<file path="src/rtl/ac_register_bank_if.sv">
// Accumulator bank command/read bundle.
// Control unit drives commands; the bank returns the selected entry.
interface ac_register_bank_if #(
    parameter int WIDTH    = 24,
    parameter int NUM_REGS = 4
);
    localparam int SEL_W = (NUM_REGS > 1) ? $clog2(NUM_REGS) : 1;

    logic [SEL_W-1:0] wr_sel;
    logic [SEL_W-1:0] rd_sel;
    logic             clear;
    logic             incre;
    logic             write_en;
    logic             alu_to_ac;
    logic             acc_en;
    logic [WIDTH-1:0] data_in;
    logic [WIDTH-1:0] alu_out;
    logic [WIDTH-1:0] data_out;
    logic             zero;
    logic             ovf;
    logic             ovf_any;

    modport master (
        output wr_sel, rd_sel, clear, incre, write_en,
        output alu_to_ac, acc_en, data_in, alu_out,
        input  data_out, zero, ovf, ovf_any
    );

    modport slave (
        input  wr_sel, rd_sel, clear, incre, write_en,
        input  alu_to_ac, acc_en, data_in, alu_out,
        output data_out, zero, ovf, ovf_any
    );
endinterface

</file>
<file path="src/rtl/ac_register_bank.sv">
// Multi-entry accumulator bank with wrap/saturate add and sticky
// per-entry overflow flags; single write port, combinational read.
module ac_register_bank #(
    parameter int WIDTH    = 24,
    parameter int NUM_REGS = 4,
    parameter int INC_STEP = 1,
    parameter int SATURATE = 0
) (
    input  logic               clk,
    input  logic               rst,
    ac_register_bank_if.slave  bus
);
    localparam int SEL_W = (NUM_REGS > 1) ? $clog2(NUM_REGS) : 1;

    logic [WIDTH-1:0]    acc [NUM_REGS];
    logic [NUM_REGS-1:0] ovf_q;
    logic [NUM_REGS-1:0] wr_hit;
    logic [NUM_REGS-1:0] rd_hit;
    logic [WIDTH-1:0]    wr_cur;
    logic [WIDTH-1:0]    rd_val;
    logic [WIDTH-1:0]    addend;
    logic [WIDTH-1:0]    add_res;
    logic [WIDTH:0]      sum;
    logic [WIDTH-1:0]    nxt;
    logic                upd;
    logic                clr;
    logic                set_ovf;

    // Out-of-range selects match no entry, so they neither write nor read.
    always_comb begin
        wr_hit = '0;
        rd_hit = '0;
        for (int i = 0; i < NUM_REGS; i++) begin
            wr_hit[i] = (NUM_REGS == 1) || (bus.wr_sel == SEL_W'(i));
            rd_hit[i] = (NUM_REGS == 1) || (bus.rd_sel == SEL_W'(i));
        end
    end

    always_comb begin
        wr_cur = '0;
        rd_val = '0;
        for (int i = 0; i < NUM_REGS; i++) begin
            if (wr_hit[i]) wr_cur = acc[i];
            if (rd_hit[i]) rd_val = acc[i];
        end
    end

    assign addend  = bus.incre ? WIDTH'(INC_STEP) : bus.data_in;
    assign sum     = {1'b0, wr_cur} + {1'b0, addend};
    assign add_res = (SATURATE != 0 && sum[WIDTH]) ? '1 : sum[WIDTH-1:0];

    always_comb begin
        upd     = 1'b1;
        clr     = 1'b0;
        set_ovf = 1'b0;
        nxt     = wr_cur;
        priority case (1'b1)
            bus.clear: begin
                nxt = '0;
                clr = 1'b1;
            end
            bus.incre: begin
                nxt     = add_res;
                set_ovf = sum[WIDTH];
            end
            bus.write_en:  nxt = bus.data_in;
            bus.alu_to_ac: nxt = bus.alu_out;
            bus.acc_en: begin
                nxt     = add_res;
                set_ovf = sum[WIDTH];
            end
            default: upd = 1'b0;
        endcase
    end

    always_ff @(posedge clk) begin
        if (!rst) begin
            for (int i = 0; i < NUM_REGS; i++) acc[i] <= '0;
            ovf_q <= '0;
        end else if (upd) begin
            for (int i = 0; i < NUM_REGS; i++) begin
                if (wr_hit[i]) begin
                    acc[i] <= nxt;
                    if (clr)          ovf_q[i] <= 1'b0;
                    else if (set_ovf) ovf_q[i] <= 1'b1;
                end
            end
        end
    end

    assign bus.data_out = rd_val;
    assign bus.zero     = (rd_val == '0);
    assign bus.ovf      = |(ovf_q & rd_hit);
    assign bus.ovf_any  = |ovf_q;
endmodule

</file>
<file path="src/flat_wrapper.sv">
// flat-port wrapper written by rule: the top's interface ports become plain ports
module ac_register_bank_flat 
#(
    parameter int WIDTH    = 24,
    parameter int NUM_REGS = 4,
    parameter int INC_STEP = 1,
    parameter int SATURATE = 0
)
  (clk, rst, bus_wr_sel, bus_rd_sel, bus_clear, bus_incre, bus_write_en, bus_alu_to_ac, bus_acc_en, bus_data_in, bus_alu_out, bus_data_out, bus_zero, bus_ovf, bus_ovf_any);
  ac_register_bank_if #(.WIDTH(WIDTH), .NUM_REGS(NUM_REGS)) bus_i ();
  input  logic clk;
  input  logic rst;
  input wire logic [$bits(bus_i.wr_sel)-1:0] bus_wr_sel;
  input wire logic [$bits(bus_i.rd_sel)-1:0] bus_rd_sel;
  input wire logic [$bits(bus_i.clear)-1:0] bus_clear;
  input wire logic [$bits(bus_i.incre)-1:0] bus_incre;
  input wire logic [$bits(bus_i.write_en)-1:0] bus_write_en;
  input wire logic [$bits(bus_i.alu_to_ac)-1:0] bus_alu_to_ac;
  input wire logic [$bits(bus_i.acc_en)-1:0] bus_acc_en;
  input wire logic [$bits(bus_i.data_in)-1:0] bus_data_in;
  input wire logic [$bits(bus_i.alu_out)-1:0] bus_alu_out;
  output wire logic [$bits(bus_i.data_out)-1:0] bus_data_out;
  output wire logic [$bits(bus_i.zero)-1:0] bus_zero;
  output wire logic [$bits(bus_i.ovf)-1:0] bus_ovf;
  output wire logic [$bits(bus_i.ovf_any)-1:0] bus_ovf_any;
  assign bus_i.wr_sel = bus_wr_sel;
  assign bus_i.rd_sel = bus_rd_sel;
  assign bus_i.clear = bus_clear;
  assign bus_i.incre = bus_incre;
  assign bus_i.write_en = bus_write_en;
  assign bus_i.alu_to_ac = bus_alu_to_ac;
  assign bus_i.acc_en = bus_acc_en;
  assign bus_i.data_in = bus_data_in;
  assign bus_i.alu_out = bus_alu_out;
  assign bus_data_out = bus_i.data_out;
  assign bus_zero = bus_i.zero;
  assign bus_ovf = bus_i.ovf;
  assign bus_ovf_any = bus_i.ovf_any;
  ac_register_bank #(.WIDTH(WIDTH), .NUM_REGS(NUM_REGS), .INC_STEP(INC_STEP), .SATURATE(SATURATE)) u_core (.clk(clk), .rst(rst), .bus(bus_i));
endmodule
</file>
<file path="config.mk">
export PLATFORM = ihp-sg13g2
export DESIGN_NAME = ac_register_bank_flat
export DESIGN_NICKNAME = d
export VERILOG_FILES = /design/src/rtl/ac_register_bank_if.sv /design/src/rtl/ac_register_bank.sv /design/src/flat_wrapper.sv
export SDC_FILE = /design/constraint.sdc
export NUM_CORES = 1
export LEC_CHECK = 0
export BUFFER_PORTS_ARGS = -buffer_cell sg13g2_buf_1
export CORE_MARGIN = 24
export CORE_UTILIZATION = 45
export CTS_CLUSTER_SIZE = 5
export DETAILED_ROUTE_END_ITERATION = 12
export GPL_TIMING_DRIVEN = 0
export PLACE_DENSITY = 0.75
export SKIP_LAST_GASP = 1
export SLEW_MARGIN = 20
export SYNTH_ARGS = -nofsm -noshare
export SYNTH_HDL_FRONTEND = slang
export SYNTH_SLANG_ARGS = --single-unit
export TNS_END_PERCENT = 50
</file>
<file path="constraint.sdc">
create_clock -name clk -period 3.7 [get_ports clk]
set_input_delay 0.185 -clock clk [delete_from_list [all_inputs] [get_ports clk]]
set_output_delay 0.185 -clock clk [all_outputs]
set_load 0.03 [all_outputs]
</file>
Yosys cells after proc, flatten, opt, wreduce, memory -nomap -nowiden. Memory sizes are Yosys's and may differ from the RTL's. Cells that the tools add are included.

Reduce and logical (&&, ||, !) cells: 10. Add/subtract/negate cells: 1. Multiplexer cells: 48. Eq/ne operators: 6. Bitwise logic cells: 5.

Operators with widths (count): two-way mux 24 bit (18); two-way mux 1 bit (30); adder 24 x 24 -> 25 bit (1); logical NOT 24 bit (1); AND reduction 3 bit (4); equality test 2 bit (second input constant) (4); OR reduction 4 bit (2); AND 4 bit (1); equality test 2 x 1 -> 1 bit (second input constant) (2); logical NOT 2 bit (2); bitwise OR 1 bit (4); nonzero test 2 bit (1).

Bits in registers: 4. Memories: 1. Input bits: 59. Bits in writable memories: 96. Logic and storage cells: 75.

Memories: u_core.acc (depth 4, width 24, rd ports 4, clocked after Yosys merged registers in 0, write ports 4, RTL line ac_register_bank.sv:15) `logic [WIDTH-1:0] acc [NUM_REGS];`.

Longest topological paths before layout. Gate-level depths: netlist (run 1).

Depth in word-level cells: 13. Mapped depth: 18.

Least setup slack after synthesis (run 1). Ideal clock, no wire load.

Kind: input -> register. Start: input port bus_wr_sel[0]. End: memory u_core.acc[0][16]. Arrival time: 2.308 ns. Path slack: 1.274 ns. Stages: 16. Buffers on the path: 3. Cells stage by stage: buf_16 buf_8 mux4_1 buf_4 a22oi_1 nand4_1 a22oi_1 nand3b_1 o21ai_1 a221oi_1 a21oi_2 or3_1 a22oi_1 xnor2_1 a221oi_1 a21o_1.

RTL lines: start: declaration (RTL line flat_wrapper.sv:13) `input wire logic [$bits(bus_i.wr_sel)-1:0] bus_wr_sel;`; end: declaration (RTL line ac_register_bank.sv:15).

==> summary.txt, run 1 <==
Timing
  – Clock Skews: 16.0 ps
  – Min Tclk post-route: 3550 ps
  – Final period utilization: 0.958
  – Worst slew pin tran: 615 ps
  – Endpoints failing setup: 0
  – Max-fanout violation count: 1
  – RSZ-0062 raised after global routing: no
  – Setup TNS: 0 ps
  – Max transition margin: 0.755
  – Fmax: 282 MHz
  – Final Max Slew Viols: 0
  – Fin. Hold Viols: 0

Detailed routing
  – First DRT Iteration DRCs: 777
  – WL final: 46,900 um
  – DR WL Metal4: 4180 um
  – Via/cell ratio: 6.95
  – First-pass DRT Iterations: 5
  – DR WL Metal3: 21,600 um
  – Wire per inst: 34.7 um
  – Via Count: 9,393
  – Metal2 WL: 21,000 um
  – DRC: 0
  – Final ANT Viol Nets: 0

Clock network
  – Clk sink count: 100
  – Clock Latency Late Sink: 310 ps
  – H-tree depth: 4
  – CTS buffer count: 17
  – Maximum buffer depth of the clock tree: 2
  – CTS tree: built
  – Clock Pin Slew Worst Setup and Hold Paths: 30 ps
  – Clk root buf: buf_8

Pwr
  – VDD IR-drop max: 2.75 mV
  – Int Power: 2.34 mW
  – Reg power frac: 0.508
  – Clock power share: 0.335
  – Sw frac: 0.217
  – Lkg Pwr: 1050 nW
  – Combinational share of power: 0.157
  – PD cells: 167 mW/mm^2
  – Psw: 0.648 mW

Cells and area
  – Post-route design area: 0.0179 mm^2
  – Post-layout nets: 1,401
  – N_diodes: 0
  – Number of fill cells in the layout: 1,964
  – Area Growth Syn to Fin: 16.3%
  – Layout cell share with drive strength beyond 1: 0.0311

Global routing
  – Total gr overflow: 0
  – GRT Util Overall: 0.112
  – Pin count of the biggest net entering global routing: 17
  – Vias in the first global route: 8,806
  – First-pass GRT wire length: 67,600 um
  – Initial antenna violation count: 0

Placement
  – I/O Buffers: 62
  – Placement Cell Area: 0.0171 mm^2
  – Final estimated routing congestion in global placement: 0.531
  – DP HPWL: 37,700 um

Min path
  – Worst hold start: u_core.acc[3][22]
  – HP Class: flop to flop

Floorplan
  – DIE AREA: 0.0543 mm^2
  – Core footprint: 0.0335 mm^2
  – Die Height: 233 um
  – Initial core utilization: 0.460
  – Die width: 233 um
  – Std-Cell Rows: 48
  – I/O pin total: 86
  – Tap cells: 0

Setup path
  – CP max FO: 8
  – Worst EP required: 3870 ps
  – Startpoint Class: input pin
  – CP Data Arrival Time: 3710 ps
  – FF-to-FF Start: u_core.acc[1][9]
  – CP Class: input pin to flop
  – Setup crit end kind: flop
  – Critical Path Start: bus_wr_sel[0]

Run
  – Max-capacitance violation count: 0

Status
  – Run status: finished with violations
  – Violated checks: fanout limit

Yosys
  – Sequential-to-total area share from yosys stat: 0.318
  – Mapped Avg Cell Area: 14.2 um^2
  – Synth Cell Area: 0.0154 mm^2
  – Yosys warns: 1
  – Synth Instances: 1,089
  – Synth Register Bits: 100
  – Distinct cells, synth: 36
  – Most used DFF post-synth: dfrbpq_1
==> layout by cell type, fill, tap and decap left out, types with 17 or more instances in the layout <==
master | synthesis | final
buf_16 | 1 | 17
inv_1 | 36 | 48
nand2_1 | 171 | 171
dfrbpq_1 | 100 | 100
buf_1 | 96 | 230
a21oi_1 | 78 | 78
o21ai_1 | 104 | 104
mux4_1 | 48 | 48
a221oi_1 | 19 | 19
nor3_1 | 20 | 20
nand2b_1 | 27 | 27
a21o_1 | 35 | 35
nand3_1 | 100 | 100
xnor2_1 | 20 | 20
a22oi_1 | 19 | 19
tiehi | 1 | 100
nor2_1 | 69 | 69
and3_1 | 26 | 26
==> power groups by stage <==
| stage | logic (mW) | registers (mW) | clock network (mW) |
|---|---|---|---|
| 2_1_floorplan | 0.308 | 1.53 | 0 |
| 3_3_place_gp | 0.426 | 1.53 | 0 |
| 3_5_place_dp | 0.454 | 1.53 | 0 |
| 4_1_cts | 0.456 | 1.52 | 1.00 |
| 5_1_grt | 0.500 | 1.52 | 1.04 |
| 6_report | 0.468 | 1.52 | 1.00 |
==> flip-flops by register name (all words and copies together), names as in the netlist <==
| register | flops |
|---|---|
| u_core.acc | 96 |
| u_core.ovf_q | 4 |
==> final cells by class <==
| type | count | area (um^2) | share of cell area |
|---|---|---|---|
| Timing Repair Buffer | 135 | 982 | 0.0547 |
| Inverter | 36 | 196 | 0.0109 |
| Multi-Input combinational cell | 840 | 9360 | 0.522 |
| Clock inverter | 12 | 65.3 | 0.00364 |
| Buffer | 112 | 962 | 0.0536 |
| Sequential cell | 100 | 4900 | 0.273 |
| Clock buffer | 17 | 749 | 0.0418 |
| Tie cell | 100 | 726 | 0.0405 |
==> cells in the mapped netlist (2+ instances only) <==
cell      count  area share
nand2_1     171       0.080
o21ai_1     104       0.061
dfrbpq_1    100        0.32
nand3_1     100       0.059
buf_1        96       0.045
a21oi_1      78       0.046
nor2_1       69       0.032
mux4_1       48        0.12
inv_1        36       0.013
a21o_1       35       0.029
nand2b_1     27       0.016
and3_1       26       0.021
nor3_1       20       0.012
xnor2_1      20       0.019
a221oi_1     19       0.018
a22oi_1      19       0.013
and2_1       15      0.0088
nor2b_1      15      0.0088
mux2_1       12       0.014
nand4_1      12      0.0085
nor4_1       12      0.0085
or2_1        11      0.0065
buf_2         8      0.0047
xor2_1        7      0.0066
buf_8         5      0.0076
or4_1         4      0.0038
nand3b_1      3      0.0025
nor4_2        3      0.0042
or3_1         3      0.0025
a21oi_2       2      0.0019
and4_1        2      0.0019
buf_4         2      0.0019
nor3_2        2      0.0021
==> repair_timing <==
item,4_1_cts,5_1_grt
setup buffers,0,0
endpoints found under the setup margin,0,6
gates resized for setup,0,1
hold buffers,0,0
==> logic make-up (layout without fill, tap and decap cells) <==
family | count (synthesis) | count (layout) | synth area share
AOI/OAI and AO/OA | 257 | 257 | 0.169
xor gates and xnor gates | 27 | 27 | 0.0254
buffers and inverters | 148 | 312 | 0.0751
DFF | 100 | 100 | 0.318
other | 1 | 100 | 0.000471
muxes | 60 | 60 | 0.133
and+or+nand+nor | 496 | 496 | 0.280
==> critical path, cell delays in order <==
cell      delay (ps)
buf_16            60
buf_8             80
buf_2            220
buf_8            150
buf_1            310
mux4_1           270
buf_1            180
a221oi_1         230
o21ai_1          170
nor4_1           420
or2_1            160
buf_2             90
a21oi_2          140
o21ai_1          190
a22oi_1          130
nor4_1           250
xnor2_1          150
a21oi_1          190
o21ai_1          150
==> through the flow <==
step / power (mW) / utilization / cells / hold slack (ps) / setup slack (ps)
4_1_cts: 2.98 / 0.535 / 1352 / 306 / 130
6_report: 2.99 / 0.535 / 1352 / 307 / 154
2_1_floorplan: 1.84 / - / 1188 / 275 / 1270
5_1_grt: 3.06 / 0.535 / 1352 / 319 / 111
3_5_place_dp: 1.99 / 0.511 / 1323 / 297 / -136
3_3_place_gp: 1.96 / 0.495 / 1250 / 288 / 591
==> per-layer routing <==
layer | GRT usage | up-vias | part of all wire
Metal5 | 0 | - | 0.0023
Metal4 | 0.0132 | 10 | 0.089
Metal3 | 0.184 | 597 | 0.46
Metal2 | 0.258 | 4377 | 0.45
Metal1 | - | 4409 | -
==> final timing paths <==
path                        to  slack (ps)  depth (start not counted)
max          u_core.acc[0][23]         150                         19
min          u_core.acc[3][22]         310                          2
max reg2reg  u_core.acc[0][23]         530                         16
min reg2reg  u_core.acc[3][22]         310                          2
Note: power is estimated with default switching activity, not from simulation.
==> run 2, diff against run 1 <==
--- a/config.mk
+++ b/config.mk
@@ -7,11 +7,11 @@
 export LEC_CHECK = 0
 export BUFFER_PORTS_ARGS = -buffer_cell sg13g2_buf_1
 export CORE_MARGIN = 24
-export CORE_UTILIZATION = 45
+export CORE_UTILIZATION = 50
 export CTS_CLUSTER_SIZE = 5
 export DETAILED_ROUTE_END_ITERATION = 12
 export GPL_TIMING_DRIVEN = 0
-export PLACE_DENSITY = 0.75
+export PLACE_DENSITY = 0.81
 export SKIP_LAST_GASP = 1
 export SLEW_MARGIN = 20
 export SYNTH_ARGS = -nofsm -noshare
==> constraint.sdc (replaced) <==
create_clock -name clk -period 3.7 [get_ports clk]
set_input_delay 0.37 -clock clk [delete_from_list [all_inputs] [get_ports clk]]
set_output_delay 0.37 -clock clk [all_outputs]
set_load 0.03 [all_outputs]
==> run 2 against run 1 <==
Net effect: the flow still finishes with violations (fanout limit); clock power about the same; core utilization increased by 6.7 points; global-route usage increased by 0.73 points; critical endpoint is now u_core.acc[0][16]; sequential share of layout area about the same; power decreased by 0.22%; first-iteration DRC count increased by 11%; clock skew decreased by 12 ps; cell count unchanged; register-to-register slack improved by 160 ps; via count increased by 1.6%; sequential power about the same.
==> summary.txt, run 2 (same netlist as run 1, synthesis figures left out) <==
Status
  – Run status: finished with violations
  – Violated checks: fanout limit

Run
  – Max-capacitance violation count: 0

Setup path
  – CP Class: input pin to flop
  – Startpoint Class: input pin
  – Critical-path cell list: buf_16 -> buf_8 -> buf_2 -> mux4_1 -> buf_4 -> buf_1 -> a22oi_1 -> nand4_1 -> a22oi_1 -> nand2b_1 -> o21ai_1 -> a221oi_1 -> a21oi_2 -> or3_1 -> a22oi_1 -> xnor2_1 -> a221oi_1 -> a21o_1
  – CP max FO: 8
  – Worst path depth: 18
  – Slowest Stage Delay on Critical Path: 380 ps
  – CP delay by family, top: compound AO/OA/AOI/OAI gates
  – R2R cell count: 15
  – Critical Path Start: bus_wr_sel[0]
  – Setup crit end: u_core.acc[0][16]
  – Setup crit end kind: flop
  – RR Endpoint: u_core.acc[0][16]
  – CP Data Arrival Time: 3530 ps
  – R2R setup slack: 690 ps
  – CP bufs+invs: 5
  – Worst path slowest cell: mux4_1
  – Most used cell, CP: a22oi_1
  – Worst EP required: 3880 ps
  – FF-to-FF Start: u_core.acc[2][6]

Timing
  – Hold WS: 303 ps
  – Fmax: 299 MHz
  – Final period utilization: 0.904
  – Fin. Hold Viols: 0
  – Worst slew pin tran: 556 ps
  – Max transition margin: 0.778
  – RSZ-0062 raised after global routing: no
  – Setup TNS: 0 ps
  – Min Tclk post-route: 3350 ps
  – Clock Skews: 3.86 ps
  – Endpoints failing setup: 0
  – Final Max Slew Viols: 0
  – Max-fanout violation count: 1

Floorplan
  – Die width: 224 um
  – Initial core utilization: 0.517
  – Std-Cell Rows: 45
  – Tap cells: 0
  – I/O pin total: 86
  – DIE AREA: 0.0500 mm^2
  – Die Height: 224 um
  – Core footprint: 0.0298 mm^2

Clock network
  – Clk root buf: buf_8
  – Maximum buffer depth of the clock tree: 2
  – Setup Buffers After CTS: 0
  – Clk sink count: 100
  – CTS tree: built
  – H-tree depth: 4
  – Clock Latency Late Sink: 300 ps
  – Clock Pin Slew Worst Setup and Hold Paths: 30 ps
  – CTS buffer count: 17
  – # hold bufs at CTS: 0

Cells and area
  – Layout cell share with drive strength beyond 1: 0.0318
  – Largest Register: u_core.acc
  – Largest registers: u_core.acc: 96 flops, u_core.ovf_q: 4 flops
  – Most frequent cells in the layout: buf_1, nand2_1, o21ai_1
  – Max reg flops: 96
  – Post-layout nets: 1,401
  – N_diodes: 0
  – Final Util: 0.602
  – Post-route design area: 0.0179 mm^2
  – Commonest non-fill, non-tap cell in the layout: buf_1
  – Area Growth Syn to Fin: 16.3%

Detailed routing
  – DRC: 0
  – Wire per inst: 34.3 um
  – WL final: 46,400 um
  – Via Count: 9,539
  – Via/cell ratio: 7.06
  – First-pass DRT Iterations: 4
  – First DRT Iteration DRCs: 862
  – Final ANT Viol Nets: 0

Pwr
  – VDD IR-drop max: 4.23 mV
  – Lkg Pwr: 830 nW
  – PD cells: 166 mW/mm^2

Placement
  – Placement Cell Area: 0.0171 mm^2
  – I/O Buffers: 62
  – DP HPWL: 37,000 um
  – Final estimated routing congestion in global placement: 0.505

Global routing
  – GRT Util Overall: 0.119
  – Initial antenna violation count: 0
  – Vias in the first global route: 8,858
  – First-pass GRT wire length: 67,500 um
  – Pin count of the biggest net entering global routing: 17
  – Total gr overflow: 0

Min path
  – HP Class: flop to flop
[run 2: layer usage]
metal / track usage / share of wire / wire (um)
Metal5: 0 / 0.0029 / 134
Metal4: 0.0148 / 0.12 / 5590
Metal3: 0.191 / 0.45 / 20700
Metal2: 0.280 / 0.43 / 19900
[run 2: timing repair]
item | 4_1_cts | 5_1_grt
setup endpoints to repair | 0 | 22
gates resized for setup | 0 | 2
endpoints found under the hold margin | 0 | 0
[run 2: worst min path at each step]
stage	slack, ps	end	depth (start not counted)	start
after floorplan	270	u_core.acc[3][22]	2	u_core.acc[3][22]
after global placement	290	u_core.acc[1][19]	2	u_core.acc[1][19]
after detailed placement	300	u_core.acc[1][22]	2	u_core.acc[1][22]
after CTS	300	u_core.acc[1][22]	2	u_core.acc[1][22]
after global routing	310	u_core.acc[1][22]	2	u_core.acc[1][22]
final	300	u_core.acc[0][21]	2	u_core.acc[0][21]
[run 2: cell type report]
type,count,area (um^2)
Fill cell,1590,11900
Buffer,112,962
Clock inverter,12,65.3
Clock buffer,17,749
Sequential cell,100,4900
Inverter,36,196
Multi-Input combinational cell,840,9360
Tie cell,100,726
Timing Repair Buffer,135,983
[run 2: stage by stage]
step | power, mW | setup slack (ps) | cells
2_1_floorplan | 1.84 | 1090 | 1188
3_3_place_gp | 1.95 | 482 | 1250
3_5_place_dp | 1.98 | -248 | 1323
4_1_cts | 2.97 | 53.6 | 1352
5_1_grt | 3.06 | 81.4 | 1352
6_report | 2.98 | 353 | 1352
[run 2: power by group]
part	total [mW]	internal, mW	switching [mW]
clock network	0.997	0.657	0.339
logic	0.466	0.179	0.287
registers	1.52	1.50	0.0159
[run 2: worst register-to-register path, stage delays in order, from the launching register on]
cell and delay (ps):
dfrbpq_1 200, mux4_1 280, buf_4 120, buf_1 140, a22oi_1 130, nand4_1 120
a22oi_1 210, nand2b_1 120, o21ai_1 110, a221oi_1 350, a21oi_2 150, or3_1 170
a22oi_1 140, xnor2_1 90, a221oi_1 350, a21o_1 200
==> run 3, diff against run 2 <==
--- a/config.mk
+++ b/config.mk
@@ -6,12 +6,11 @@
 export NUM_CORES = 1
 export LEC_CHECK = 0
 export BUFFER_PORTS_ARGS = -buffer_cell sg13g2_buf_1
-export CORE_MARGIN = 24
-export CORE_UTILIZATION = 50
+export CORE_UTILIZATION = 47
 export CTS_CLUSTER_SIZE = 5
 export DETAILED_ROUTE_END_ITERATION = 12
 export GPL_TIMING_DRIVEN = 0
-export PLACE_DENSITY = 0.81
+export PLACE_DENSITY = 0.78
 export SKIP_LAST_GASP = 1
 export SLEW_MARGIN = 20
 export SYNTH_ARGS = -nofsm -noshare
==> run 3 against run 2 <==
Net effect: the run still ends with fanout limit unresolved; clock power about the same; first-iteration DRC count increased by 7.1%; critical path depth increased by 1; critical path type unchanged; clock skew grew 2.1 ps; power barely moved; design area is the same; sequential power hardly changed; cell count unchanged; sequential share of layout area did not move; maximum frequency is 4.7% lower; combinational power is 0.9% higher; non-clock buffer count did not move.
==> summary.txt, run 3 (same netlist as run 1, synthesis figures left out) <==
Floorplan
  – Initial core utilization: 0.481
  – I/O pin total: 86
  – Tap cells: 0
  – DIE AREA: 0.0467 mm^2
  – Std-Cell Rows: 47
  – Die width: 216 um
  – Die Height: 216 um
  – Core footprint: 0.0321 mm^2

Pwr
  – Total Power: 2.99 mW
  – Reg power frac: 0.509
  – Combinational share of power: 0.157
  – Clock power share: 0.333
  – Psw: 0.644 mW
  – PD cells: 166 mW/mm^2
  – Lkg Pwr: 953 nW
  – VDD IR-drop max: 3.37 mV
  – Sw frac: 0.216
  – Int Power: 2.34 mW

Timing
  – Endpoints failing setup: 0
  – Fmax: 285 MHz
  – RSZ-0062 raised after global routing: no
  – Worst slew pin tran: 541 ps
  – Max transition margin: 0.784
  – Final Max Slew Viols: 0
  – Fin. Hold Viols: 0
  – Min Tclk post-route: 3510 ps
  – Clock Skews: 5.94 ps
  – Max-fanout violation count: 1
  – Final worst slack: 190 ps
  – Final period utilization: 0.949
  – Hold WS: 303 ps

Clock network
  – H-tree depth: 4
  – Setup Buffers After CTS: 0
  – Clk root buf: buf_8
  – CTS buffer count: 17
  – Clock Pin Slew Worst Setup and Hold Paths: 30 ps
  – Clock Latency Late Sink: 300 ps
  – Clk sink count: 100
  – Maximum buffer depth of the clock tree: 2
  – # hold bufs at CTS: 0
  – CTS tree: built

Setup path
  – Worst path slowest cell: a221oi_1
  – R2R setup slack: 580 ps
  – Critical-path cell list: buf_16 -> buf_8 -> buf_2 -> buf_8 -> buf_2 -> mux4_1 -> buf_1 -> a221oi_1 -> o21ai_1 -> nor4_1 -> or2_1 -> buf_2 -> a21oi_2 -> o21ai_1 -> a22oi_1 -> nor4_1 -> xnor2_1 -> a21oi_1 -> o21ai_1
  – Startpoint Class: input pin
  – Worst EP required: 3860 ps
  – Slowest Stage Delay on Critical Path: 290 ps
  – CP Data Arrival Time: 3670 ps
  – CP Class: input pin to flop
  – R2R cell count: 15
  – Setup crit end kind: flop
  – CP max FO: 8

Global routing
  – Pin count of the biggest net entering global routing: 17
  – First-pass GRT wire length: 68,000 um
  – GRT Util Overall: 0.129
  – Initial antenna violation count: 0
  – Vias in the first global route: 8,852
  – Total gr overflow: 0

Min path
  – HP Class: flop to flop
  – Hold depth: 2

Cells and area
  – Area occupied by multi-input gates: 0.00936 mm^2
  – Max reg flops: 96
  – N_diodes: 0
  – Layout cell share with drive strength beyond 1: 0.0318
  – Fin cells: 1,352
  – Largest registers: u_core.acc: 96 flops, u_core.ovf_q: 4 flops
  – Most frequent cells in the layout: buf_1, nand2_1, o21ai_1
  – Number of fill cells in the layout: 1,862
  – Register area: 0.00490 mm^2
  – Commonest non-fill, non-tap cell in the layout: buf_1
  – Largest Register: u_core.acc
  – Post-layout nets: 1,401
  – Final Util: 0.559
  – Area Growth Syn to Fin: 16.3%

Detailed routing
  – Wire per inst: 34.5 um
  – Via/cell ratio: 7.06
  – Via Count: 9,541
  – DRC: 0
  – First-pass DRT Iterations: 5
  – Final ANT Viol Nets: 0
  – First DRT Iteration DRCs: 923
  – WL final: 46,600 um

Placement
  – DP HPWL: 37,400 um
  – Final estimated routing congestion in global placement: 0.523
  – Placed insts: 1,323
  – Setup WS pre-CTS: -286 ps
  – I/O Buffers: 62

Run
  – Max-capacitance violation count: 0

Status
  – Run status: finished with violations
  – Violated checks: fanout limit
-- run 3: cell counts in the layout (fill, tap and decap cells not counted) --
No cell type changed its count.
-- run 3: final timing paths --
check | start | end
setup reg to reg | u_core.acc[2][6] | u_core.acc[3][16]
hold reg to reg | u_core.acc[0][21] | u_core.acc[0][21]
setup / recovery | bus_wr_sel[0] | u_core.acc[1][23]
hold / removal | u_core.acc[0][21] | u_core.acc[0][21]
-- run 3: power by group through the flow --
stage / clock, mW / sequential [mW] / combinational [mW]
floorplan: 0 / 1.53 / 0.308
global placement: 0 / 1.53 / 0.423
detailed placement: 0 / 1.53 / 0.453
CTS: 0.999 / 1.52 / 0.456
global route: 1.04 / 1.52 / 0.500
finish: 0.996 / 1.52 / 0.470
-- run 3: worst max-delay path, delay by kind of cell --
| family | cells | cell delay, ps |
|---|---|---|
| AOI/OAI and AO/OA | 7 | 1220 |
| buffers and inverters | 7 | 1000 |
| and+or+nand+nor | 3 | 690 |
| muxes | 1 | 230 |
| xor gates and xnor gates | 1 | 150 |
-- run 3: what timing repair did --
action	4_1_cts	5_1_grt
resized for setup	0	2
hold endpoints to repair	0	0
endpoints found under the setup margin	0	22
-- run 3: per-layer routing --
metal   GRT usage  up-vias  wire [um]
Metal1          -     4411          -
Metal2      0.311     4429      20800
Metal3      0.202      662      20500
Metal4     0.0163       39       5000
Metal5   0.000809        -        299
-- run 3: metrics by stage --
stage	TNS (ps)	cell area [um^2]
5_1_grt	0	17900
2_1_floorplan	0	16100
6_report	0	17900
4_1_cts	0	17900
3_3_place_gp	0	16600
3_5_place_dp	-4740	17100
-- run 3: layout make-up --
| type | count | share of cell area |
|---|---|---|
| multi-input combinational | 840 | 0.522 |
| tie | 100 | 0.0405 |
| timing repair buffer | 135 | 0.0548 |
| clock inverter | 12 | 0.00364 |
| inverter | 36 | 0.0109 |
| clock buffer | 17 | 0.0418 |
| sequential | 100 | 0.273 |
| buffer | 112 | 0.0536 |
